## config.mk

```make
export PLATFORM = asap7
export DESIGN_NAME = matmul_stream_engine_flat
export DESIGN_NICKNAME = d
export VERILOG_FILES = /design/src/rtl/matmul_stream_engine_if.sv /design/src/rtl/matmul_stream_engine.sv /design/src/flat_wrapper.sv
export SDC_FILE = /design/constraint.sdc
export NUM_CORES = 2
export LEC_CHECK = 0
export BUFFER_PORTS_ARGS = -buffer_cell BUFx2_ASAP7_75t_R
export CAP_MARGIN = 25
export CORE_MARGIN = 2
export CORE_UTILIZATION = 56
export CORNER = BC
export DETAILED_ROUTE_END_ITERATION = 10
export PLACE_DENSITY = 0.74
export SYNTH_ARGS = -nofsm -noshare
export SYNTH_HDL_FRONTEND = slang
export SYNTH_SLANG_ARGS = --single-unit
```

## constraint.sdc

```tcl
# times in ps, capacitances in fF
create_clock -name clk -period 1370 [get_ports clk]
set_clock_uncertainty 10 [all_clocks]
set_input_delay 137 -clock clk [delete_from_list [all_inputs] [get_ports clk]]
set_output_delay 137 -clock clk [all_outputs]
set_load 0.5 [all_outputs]
```

## src/rtl/matmul_stream_engine_if.sv

```systemverilog
// Ready/valid stream bundle used for both the operand input and the result output.
interface matmul_stream_engine_if #(
    parameter int W = 16
);
    logic         tvalid;
    logic [W-1:0] tdata;
    logic         tlast;
    logic         tready;

    modport master (output tvalid, tdata, tlast, input tready);
    modport slave  (input tvalid, tdata, tlast, output tready);
endinterface

```

## src/rtl/matmul_stream_engine.sv

```systemverilog
// Streaming C = A*B engine: loads A (MxK) then B (KxN) from one input frame, computes one
// row of C at a time with N parallel MACs and streams C out row-major.
module matmul_stream_engine #(
    parameter int DATA_W = 16,
    parameter int ACC_W  = 32,
    parameter int M      = 4,
    parameter int K      = 4,
    parameter int N      = 4
) (
    input  logic                   clk,
    input  logic                   rst,
    input  logic                   start,
    input  logic                   cfg_signed,
    output logic                   busy,
    output logic                   done,
    output logic                   err_len,
    matmul_stream_engine_if.slave  s_axis,
    matmul_stream_engine_if.master m_axis
);
    localparam int AIW = (M * K > 1) ? $clog2(M * K) : 1;
    localparam int BIW = (K * N > 1) ? $clog2(K * N) : 1;
    localparam int MW  = (M > 1) ? $clog2(M) : 1;
    localparam int KW  = (K > 1) ? $clog2(K) : 1;
    localparam int NW  = (N > 1) ? $clog2(N) : 1;

    typedef enum logic [2:0] {IDLE, LOAD_A, LOAD_B, COMPUTE, OUT} state_t;

    state_t            state;
    logic              cfg_q;
    logic [AIW-1:0]    a_ptr;
    logic [BIW-1:0]    b_ptr;
    logic [MW-1:0]     row;
    logic [KW-1:0]     kk;
    logic [NW-1:0]     col;
    logic [DATA_W-1:0] a_mem [2**AIW];
    logic [DATA_W-1:0] b_mem [2**BIW];
    logic [ACC_W-1:0]  acc      [N];
    logic [ACC_W-1:0]  acc_next [N];
    logic [ACC_W-1:0]  out_next;
    logic              s_hs, m_hs, last_in;

    assign s_hs    = s_axis.tvalid & s_axis.tready;
    assign m_hs    = m_axis.tvalid & m_axis.tready;
    assign last_in = (state == LOAD_B) && (b_ptr == BIW'(K * N - 1));

    function automatic logic [ACC_W-1:0] ext(input logic [DATA_W-1:0] x, input logic sgn);
        return {{(ACC_W - DATA_W){sgn & x[DATA_W-1]}}, x};
    endfunction

    // a_ptr walks A row-major across all rows; b_ptr holds k*N, the base of B row k.
    always_comb begin
        logic [BIW-1:0] b_addr;
        // NOTE: defaults first so every path assigns every variable and no latch is inferred.
        b_addr   = '0;
        out_next = '0;
        for (int n = 0; n < N; n++) begin
            b_addr      = b_ptr + BIW'(n);
            acc_next[n] = ((kk == '0) ? '0 : acc[n])
                        + ext(a_mem[a_ptr], cfg_q) * ext(b_mem[b_addr], cfg_q);
        end
        for (int n = 1; n < N; n++)
            if (col == NW'(n - 1)) out_next = acc[n];
    end

    // NOTE: operand storage has no reset; every entry is rewritten before a job reads it.
    always_ff @(posedge clk) begin
        if (s_hs && state == LOAD_A) a_mem[a_ptr] <= s_axis.tdata;
        if (s_hs && state == LOAD_B) b_mem[b_ptr] <= s_axis.tdata;
    end

    // NOTE: non-blocking assignments so every register here samples pre-edge values.
    always_ff @(posedge clk) begin
        if (rst) begin
            state         <= IDLE;
            cfg_q         <= 1'b0;
            a_ptr         <= '0;
            b_ptr         <= '0;
            row           <= '0;
            kk            <= '0;
            col           <= '0;
            busy          <= 1'b0;
            done          <= 1'b0;
            err_len       <= 1'b0;
            s_axis.tready <= 1'b0;
            m_axis.tvalid <= 1'b0;
            m_axis.tdata  <= '0;
            m_axis.tlast  <= 1'b0;
            for (int n = 0; n < N; n++) acc[n] <= '0;
        end else begin
            done <= 1'b0;
            case (state)
                IDLE: if (start) begin
                    state         <= LOAD_A;
                    cfg_q         <= cfg_signed;
                    err_len       <= 1'b0;
                    busy          <= 1'b1;
                    s_axis.tready <= 1'b1;
                    a_ptr         <= '0;
                    b_ptr         <= '0;
                    row           <= '0;
                end
                LOAD_A: if (s_hs) begin
                    if (s_axis.tlast) begin
                        err_len       <= 1'b1;
                        busy          <= 1'b0;
                        s_axis.tready <= 1'b0;
                        state         <= IDLE;
                    end else if (a_ptr == AIW'(M * K - 1)) begin
                        a_ptr <= '0;
                        state <= LOAD_B;
                    end else begin
                        a_ptr <= a_ptr + 1'b1;
                    end
                end
                LOAD_B: if (s_hs) begin
                    if (last_in) begin
                        // A missing tlast on the final beat is flagged but the job still runs.
                        if (!s_axis.tlast) err_len <= 1'b1;
                        s_axis.tready <= 1'b0;
                        b_ptr         <= '0;
                        kk            <= '0;
                        state         <= COMPUTE;
                    end else if (s_axis.tlast) begin
                        err_len       <= 1'b1;
                        busy          <= 1'b0;
                        s_axis.tready <= 1'b0;
                        state         <= IDLE;
                    end else begin
                        b_ptr <= b_ptr + 1'b1;
                    end
                end
                COMPUTE: begin
                    for (int n = 0; n < N; n++) acc[n] <= acc_next[n];
                    a_ptr <= a_ptr + 1'b1;
                    b_ptr <= b_ptr + BIW'(N);
                    if (kk == KW'(K - 1)) begin
                        kk            <= '0;
                        b_ptr         <= '0;
                        col           <= '0;
                        m_axis.tvalid <= 1'b1;
                        m_axis.tdata  <= acc_next[0];
                        m_axis.tlast  <= (row == MW'(M - 1)) && (N == 1);
                        state         <= OUT;
                    end else begin
                        kk <= kk + 1'b1;
                    end
                end
                OUT: if (m_hs) begin
                    if (col == NW'(N - 1)) begin
                        m_axis.tvalid <= 1'b0;
                        m_axis.tlast  <= 1'b0;
                        if (row == MW'(M - 1)) begin
                            done  <= 1'b1;
                            busy  <= 1'b0;
                            state <= IDLE;
                        end else begin
                            row   <= row + 1'b1;
                            state <= COMPUTE;
                        end
                    end else begin
                        col          <= col + 1'b1;
                        m_axis.tdata <= out_next;
                        m_axis.tlast <= (row == MW'(M - 1)) && (col == NW'(N - 2));
                    end
                end
                default: state <= IDLE;
            endcase
        end
    end
endmodule

```

## src/flat_wrapper.sv

```systemverilog
// flat-port wrapper written by rule: the top's interface ports become plain ports
module matmul_stream_engine_flat 
#(
    parameter int DATA_W = 16,
    parameter int ACC_W  = 32,
    parameter int M      = 4,
    parameter int K      = 4,
    parameter int N      = 4
)
  (clk, rst, start, cfg_signed, busy, done, err_len, s_axis_tvalid, s_axis_tdata, s_axis_tlast, s_axis_tready, m_axis_tvalid, m_axis_tdata, m_axis_tlast, m_axis_tready);
  matmul_stream_engine_if #(.W(16)) s_axis_i ();
  matmul_stream_engine_if #(.W(32)) m_axis_i ();
  input  logic clk;
  input  logic rst;
  input  logic start;
  input  logic cfg_signed;
  output logic busy;
  output logic done;
  output logic err_len;
  input wire logic [$bits(s_axis_i.tvalid)-1:0] s_axis_tvalid;
  input wire logic [$bits(s_axis_i.tdata)-1:0] s_axis_tdata;
  input wire logic [$bits(s_axis_i.tlast)-1:0] s_axis_tlast;
  output wire logic [$bits(s_axis_i.tready)-1:0] s_axis_tready;
  output wire logic [$bits(m_axis_i.tvalid)-1:0] m_axis_tvalid;
  output wire logic [$bits(m_axis_i.tdata)-1:0] m_axis_tdata;
  output wire logic [$bits(m_axis_i.tlast)-1:0] m_axis_tlast;
  input wire logic [$bits(m_axis_i.tready)-1:0] m_axis_tready;
  assign s_axis_i.tvalid = s_axis_tvalid;
  assign s_axis_i.tdata = s_axis_tdata;
  assign s_axis_i.tlast = s_axis_tlast;
  assign s_axis_tready = s_axis_i.tready;
  assign m_axis_tvalid = m_axis_i.tvalid;
  assign m_axis_tdata = m_axis_i.tdata;
  assign m_axis_tlast = m_axis_i.tlast;
  assign m_axis_i.tready = m_axis_tready;
  matmul_stream_engine #(.DATA_W(DATA_W), .ACC_W(ACC_W), .M(M), .K(K), .N(N)) u_core (.clk(clk), .rst(rst), .start(start), .cfg_signed(cfg_signed), .busy(busy), .done(done), .err_len(err_len), .s_axis(s_axis_i), .m_axis(m_axis_i));
endmodule
```

---- Word level (Yosys, flattened, before mapping) ----
Memory sizes are Yosys's and may differ from the RTL's. A register that Yosys moved wholly into a read port is not among the register bits.
Cells that the tools add are included.
storage, ports and cells
  register bits ........................... 56
  memory bits (writable) .................. 640
  input bits .............................. 23
  output and inout bits ................... 38
  word-level logic and storage cells ...... 194
  memories kept ........................... 3
memory list
  name          words  width  read ports  clocked after Yosys merged registers in  write ports  RTL line                    RTL
  u_core.a_mem  16     16     1           1                                        1            matmul_stream_engine.sv:35  logic [DATA_W-1:0] a_mem [2**AIW];
  u_core.b_mem  16     16     4           1                                        1            matmul_stream_engine.sv:36  logic [DATA_W-1:0] b_mem [2**BIW];
  u_core.acc    4      32     4           0                                        4            matmul_stream_engine.sv:37  logic [ACC_W-1:0] acc [N];
cells by class
  $add $sub $neg .......................... 12
  $mul .................................... 4
  equal/unequal tests ..................... 27
  muxes and demuxes ....................... 93
  bitwise operators ....................... 14
  reduce and logical (&&, ||, !) cells .... 27
operators with widths
  operator                                               count
  two-way mux 32 bit                                     14
  adder 32 bit                                           4
  multiplier 17 x 17 -> 32 bit                           4
  case mux 32 bit (2 select lines)                       1
  two-way mux 4 bit                                      12
  two-way mux 1 bit                                      34
  two-way mux 3 bit                                      10
  case mux 4 bit (3 select lines)                        2
  two-way mux 2 bit                                      11
  AND reduction 4 bit                                    5
  AND reduction 8 bit                                    2
  case mux 3 bit (5 select lines)                        1
  inequality test 2 x 1 -> 1 bit, second input constant  7
  case mux 2 bit (2 select lines)                        3
  inequality test 2 bit, second input constant           5
  AND reduction 5 bit                                    2
  nonzero test 3 bit                                     3
  adder 4 x 1 -> 4 bit, second input constant            2
  adder 4 x 2 -> 4 bit, second input constant            2
  equality test 2 bit, second input constant             4
  equality test 4 bit, second input constant             2
  bitwise AND 1 bit                                      7
  adder 2 x 1 -> 2 bit, second input constant            3
  equality test 3 x 2 -> 1 bit, second input constant    2
  other kinds (19)                                       35

---- Depth between registers and ports, before layout ----
  depth after elaboration ................. 7
  depth in mapped cells ................... 48
  depth with buffers taken out ............ 40

---- Least setup slack after synthesis ----
OpenSTA, ideal clock, no wires.
  path type ............................... register -> register
  start point ............................. register (tool-made name)
  end point ............................... memory u_core.acc[2][30] (netlist: u_core.acc[0][94])
  library setup time ...................... 15.2 ps
  arrival ................................. 1135.0 ps
  required time ........................... 1344.8 ps
  slack ................................... 209.8 ps
  stages on the path, launching flop included .. 47
  buffers on the path ..................... 10
  clock period less this slack ............ 1160.2 ps
  cells stage by stage .................... DFFHQNx1 -> BUFx6f -> BUFx2 -> BUFx2 -> BUFx2 -> BUFx2 -> BUFx2 -> BUFx2 -> NAND2x1 -> OA211x2 -> OA21x2 -> AO21x1 -> AO21x1 -> BUFx2 -> BUFx2 -> BUFx2 -> NAND2x1 -> FAx1 -> (+11 left out) -> MAJx2 -> MAJx2 -> MAJx2 -> MAJx2 -> AO21x1 -> AO32x1 -> OA211x2 -> OR5x1 -> AO32x1 -> AND3x1 -> MAJx2 -> MAJx2 -> MAJx2 -> MAJx2 -> MAJx2 -> MAJx2 -> XNOR2x2 -> OA211x2
RTL lines
  item           RTL line
  end, declared  matmul_stream_engine.sv:37

==> tab_implementation.tex <==
\begin{tabular}{lr}
\hline
Metric & Value \\
\hline
\multicolumn{2}{l}{\textbf{GRT}} \\
Global-route wire length before repair & 48.5 mm \\
Number of global-route vias before repair & 83500 \\
Gr ovfl total & 0 \\
Overall global routing resource usage & 0.145 \\
Maximum number of pins on one net before global-route repair & 134 \\
\multicolumn{2}{l}{\textbf{Yosys}} \\
Number of synthesis warnings & 1 \\
Post-synthesis net count & 12200 \\
Top area cells in the synthesized netlist & FAx1\_ASAP7\_75t\_R (18\%), DFFHQNx1\_ASAP7\_75t\_R (16\%), AND2x2\_ASAP7\_75t\_R (7.2\%), NAND2x1\_ASAP7\_75t\_R (6.7\%), INVx1\_ASAP7\_75t\_R (6.7\%) \\
Proportion of synthesized chip area in sequential cells & 0.164 \\
Proportion of register bits with asynchronous set or reset after synthesis & 0 \\
Flip-flop cell with the highest count after synthesis & DFFHQNx1\_ASAP7\_75t\_R \\
Leading area contributor after synthesis & FAx1\_ASAP7\_75t\_R \\
Mean area per synthesized cell & 0.113 um2 \\
Flip-flop and latch count after synthesis & 704 \\
Area share of the leading cell type in the synthesized netlist & 0.175 \\
Mapped cell area & 1250 um2 \\
Gate Count Post-Synth & 11100 \\
Cell variety after synth & 48 \\
\multicolumn{2}{l}{\textbf{Worst setup path}} \\
Largest driver fanout on the critical path & 65 \\
Startpoint-to-endpoint class of the critical path & flop to flop \\
Cell type group with the largest total delay on the critical path & adder cells \\
Setup slack of the worst register-to-register path & 84 ps \\
Top cell by count, worst path & FAx1\_ASAP7\_75t\_R \\
Critical path launch point type & flop \\
Signal arrival time at the worst endpoint & 1338 ps \\
Master of the slowest instance on the critical path & FAx1\_ASAP7\_75t\_R \\
Critical path buffer and inverter count & 7 \\
Setup crit end kind & flop \\
Critical Path RT & 1422 ps \\
CP max stage delay & 158 ps \\
\multicolumn{2}{l}{\textbf{STA}} \\
Final Hold Fails & 0 \\
Tightest hold margin & 26.4 ps \\
Unrepaired setup endpoints after global routing & false \\
Relative max-transition margin & 0.0443 \\
Final critical-path required period & 1286 ps \\
Maximum clock rate & 777 MHz \\
Final slew viol count & 0 \\
Total setup violations reported at the end of the flow & 0 \\
Slew @ Worst Pin & 306 ps \\
Total negative slack & 0 ps \\
Final Cycle Share & 0.939 \\
\multicolumn{2}{l}{\textbf{Place}} \\
Final weighted congestion in routability-driven placement & 0.637 \\
Input/output buffers & 60 \\
Placed Cells incl. Taps & 10900 \\
Total half-perimeter wirelength after legalization and detailed placement & 23.7 mm \\
\multicolumn{2}{l}{\textbf{Run}} \\
Max capacitance violation total & 0 \\
\multicolumn{2}{l}{\textbf{Route}} \\
Count of antenna-violating nets left after detailed routing & 0 \\
DRT Wirelength & 32.6 mm \\
DRC Markers & 0 \\
Iteration-0 DRC Markers & 2483 \\
Final routed wire length divided by cell count & 2.97 um \\
Routed via count & 91600 \\
Vias per Instance & 8.36 \\
Iteration count of the initial detailed-routing pass & 5 \\
\multicolumn{2}{l}{\textbf{Layout}} \\
Fraction of layout instances using a drive strength above 1 & 0.330 \\
Total inserted antenna cells & 0 \\
Layout-stage area growth over the synthesis result & -0.299\% \\
Final std cells w/o fill & 11000 \\
Final \#Nets & 11600 \\
\multicolumn{2}{l}{\textbf{Clock tree}} \\
Root Driver & BUFx16f\_ASAP7\_75t\_R \\
Maximum clock path buffer count & 3 \\
Clock buffers created by TritonCTS & 42 \\
\# H-tree levels & 2 \\
\# resized after CTS & 0 \\
Worst skew pair latency & 85 ps \\
Clock sink total & 704 \\
Clock tree from TritonCTS & built \\
Clock-pin slew of the registers on the worst-case setup and hold paths & 16 ps \\
Number of buffers inserted to repair setup after CTS & 0 \\
Count of hold buffers inserted by post-cts repair & 0 \\
\multicolumn{2}{l}{\textbf{Floorplanning}} \\
Core Rows & 174 \\
Die width & 51.3 um \\
Core Box Area & 2220 um2 \\
I/O pin cnt & 61 \\
Starting utilization of the core area & 0.565 \\
Overall die area & 2630 um2 \\
DIE HEIGHT & 51.3 um \\
\multicolumn{2}{l}{\textbf{Status}} \\
Run status & finished, final reports clean \\
\multicolumn{2}{l}{\textbf{Hold path}} \\
Worst min-delay path category & flop to flop \\
\hline
\end{tabular}
[final cells by class]
cell class	count	area (um2)
fill	11200	970
tap	436	12.7
inverter	1910	83.6
multi-input combinational	7657	907
clock inverter	19	4.10
timing repair buffer	174	17.1
clock buffer	57	19.7
sequential	704	205
[path summary, 6_finish.rpt]
check,start,to,cells past startpoint
worst max-delay path,u_core.b_ptr[0]$_SDFFE_PP0P_,u_core.acc[0][63]$_SDFFCE_PN0P_,37
worst min-delay path,u_core.acc[0][3]$_SDFFCE_PN0P_,u_core.acc[0][3]$_SDFFCE_PN0P_,1
worst max register to register,u_core.b_ptr[0]$_SDFFE_PP0P_,u_core.acc[0][63]$_SDFFCE_PN0P_,37
worst min register to register,u_core.acc[0][3]$_SDFFCE_PN0P_,u_core.acc[0][3]$_SDFFCE_PN0P_,1
[sequential cells by signal (all words and copies together), names as in the netlist, named ones only]
| signal | cells |
|---|---|
| u_core.busy | 1 |
| u_core.a_mem | 256 |
| u_core.m_axis.tdata | 32 |
| u_core.state | 3 |
| u_core.m_axis.tlast | 1 |
| u_core.acc | 128 |
| u_core.row | 2 |
| u_core.col | 2 |
| u_core.m_axis.tvalid | 1 |
| u_core.b_mem | 256 |
| u_core.done | 1 |
| u_core.b_ptr | 4 |
| u_core.s_axis.tready | 1 |
| u_core.cfg_q | 1 |
| u_core.err_len | 1 |
| u_core.a_ptr | 4 |
| u_core.kk | 2 |
[cells in the final DEF (no fill, tap or decap), drive strengths merged, types with 3 or more instances in the layout]
cell type	count
INV	1922
FA	1075
AND2	1034
NAND2	955
AO21	907
NOR2	753
DFFHQN	704
OA211	658
XNOR2	500
OA21	336
XOR2	286
BUF	231
MAJ	209
OR3	204
AND3	152
OR2	144
AOI21	89
OAI21	78
OAI22	51
AO221	50
AO32	36
AOI211	26
AO22	25
AND4	17
OA22	14
NAND3	10
OR4	8
OR5	8
AOI22	7
CKINVDC	7
NOR3	5
AO222	4
AO211	4
OA222	3
[Yosys cell counts (2+ instances only)]
cell / count
AND2x2_ASAP7_75t_R: 1034
AND3x1_ASAP7_75t_R: 151
AND4x1_ASAP7_75t_R: 17
AO211x2_ASAP7_75t_R: 4
AO21x1_ASAP7_75t_R: 907
AO221x1_ASAP7_75t_R: 50
AO222x2_ASAP7_75t_R: 4
AO22x1_ASAP7_75t_R: 23
AO22x2_ASAP7_75t_R: 2
AO31x2_ASAP7_75t_R: 2
AO32x1_ASAP7_75t_R: 36
AOI211x1_ASAP7_75t_R: 26
AOI21x1_ASAP7_75t_R: 89
AOI221x1_ASAP7_75t_R: 2
AOI22x1_ASAP7_75t_R: 7
BUFx2_ASAP7_75t_R: 773
BUFx3_ASAP7_75t_R: 11
BUFx6f_ASAP7_75t_R: 2
DFFHQNx1_ASAP7_75t_R: 704
FAx1_ASAP7_75t_R: 1075
INVx1_ASAP7_75t_R: 1909
MAJx2_ASAP7_75t_R: 209
NAND2x1_ASAP7_75t_R: 955
NAND3x1_ASAP7_75t_R: 9
NOR2x1_ASAP7_75t_R: 752
NOR3x1_ASAP7_75t_R: 5
OA211x2_ASAP7_75t_R: 658
OA21x2_ASAP7_75t_R: 336
OA222x2_ASAP7_75t_R: 3
OA22x2_ASAP7_75t_R: 14
OA31x2_ASAP7_75t_R: 2
OA33x2_ASAP7_75t_R: 2
OAI21x1_ASAP7_75t_R: 78
OAI22x1_ASAP7_75t_R: 51
OR2x2_ASAP7_75t_R: 144
OR3x1_ASAP7_75t_R: 204
OR4x1_ASAP7_75t_R: 8
OR5x1_ASAP7_75t_R: 8
XNOR2x1_ASAP7_75t_R: 5
XNOR2x2_ASAP7_75t_R: 495
XOR2x2_ASAP7_75t_R: 286
[logic make-up after synthesis]
group	after synthesis	share of synthesized area
DFF	704	0.164
AOI/OAI and AO/OA	2297	0.194
and+or+nand+nor	3290	0.231
buffers and inverters	2698	0.113
adders and majority gates	1284	0.197
xor gates and xnor gates	786	0.101
[per-layer routing]
layer | track usage | wire (um)
M7 | 0.000250 | 13
M6 | 0.000138 | 27
M5 | 0.0397 | 1440
M4 | 0.0486 | 5020
M3 | 0.303 | 16200
M2 | 0.314 | 9830
[metrics by stage]
step                area, um2  worst slack, ps   util
finish                   1250             83.7  0.563
global route             1250             50.3  0.563
CTS                      1250              123  0.563
detailed placement       1230              135  0.552
global placement         1220              150  0.551
floorplan                1250              210      -
Power is left out: the tool's default activity adds up to more than one toggle a clock period on the data nets, which glitch-free logic cannot reach.
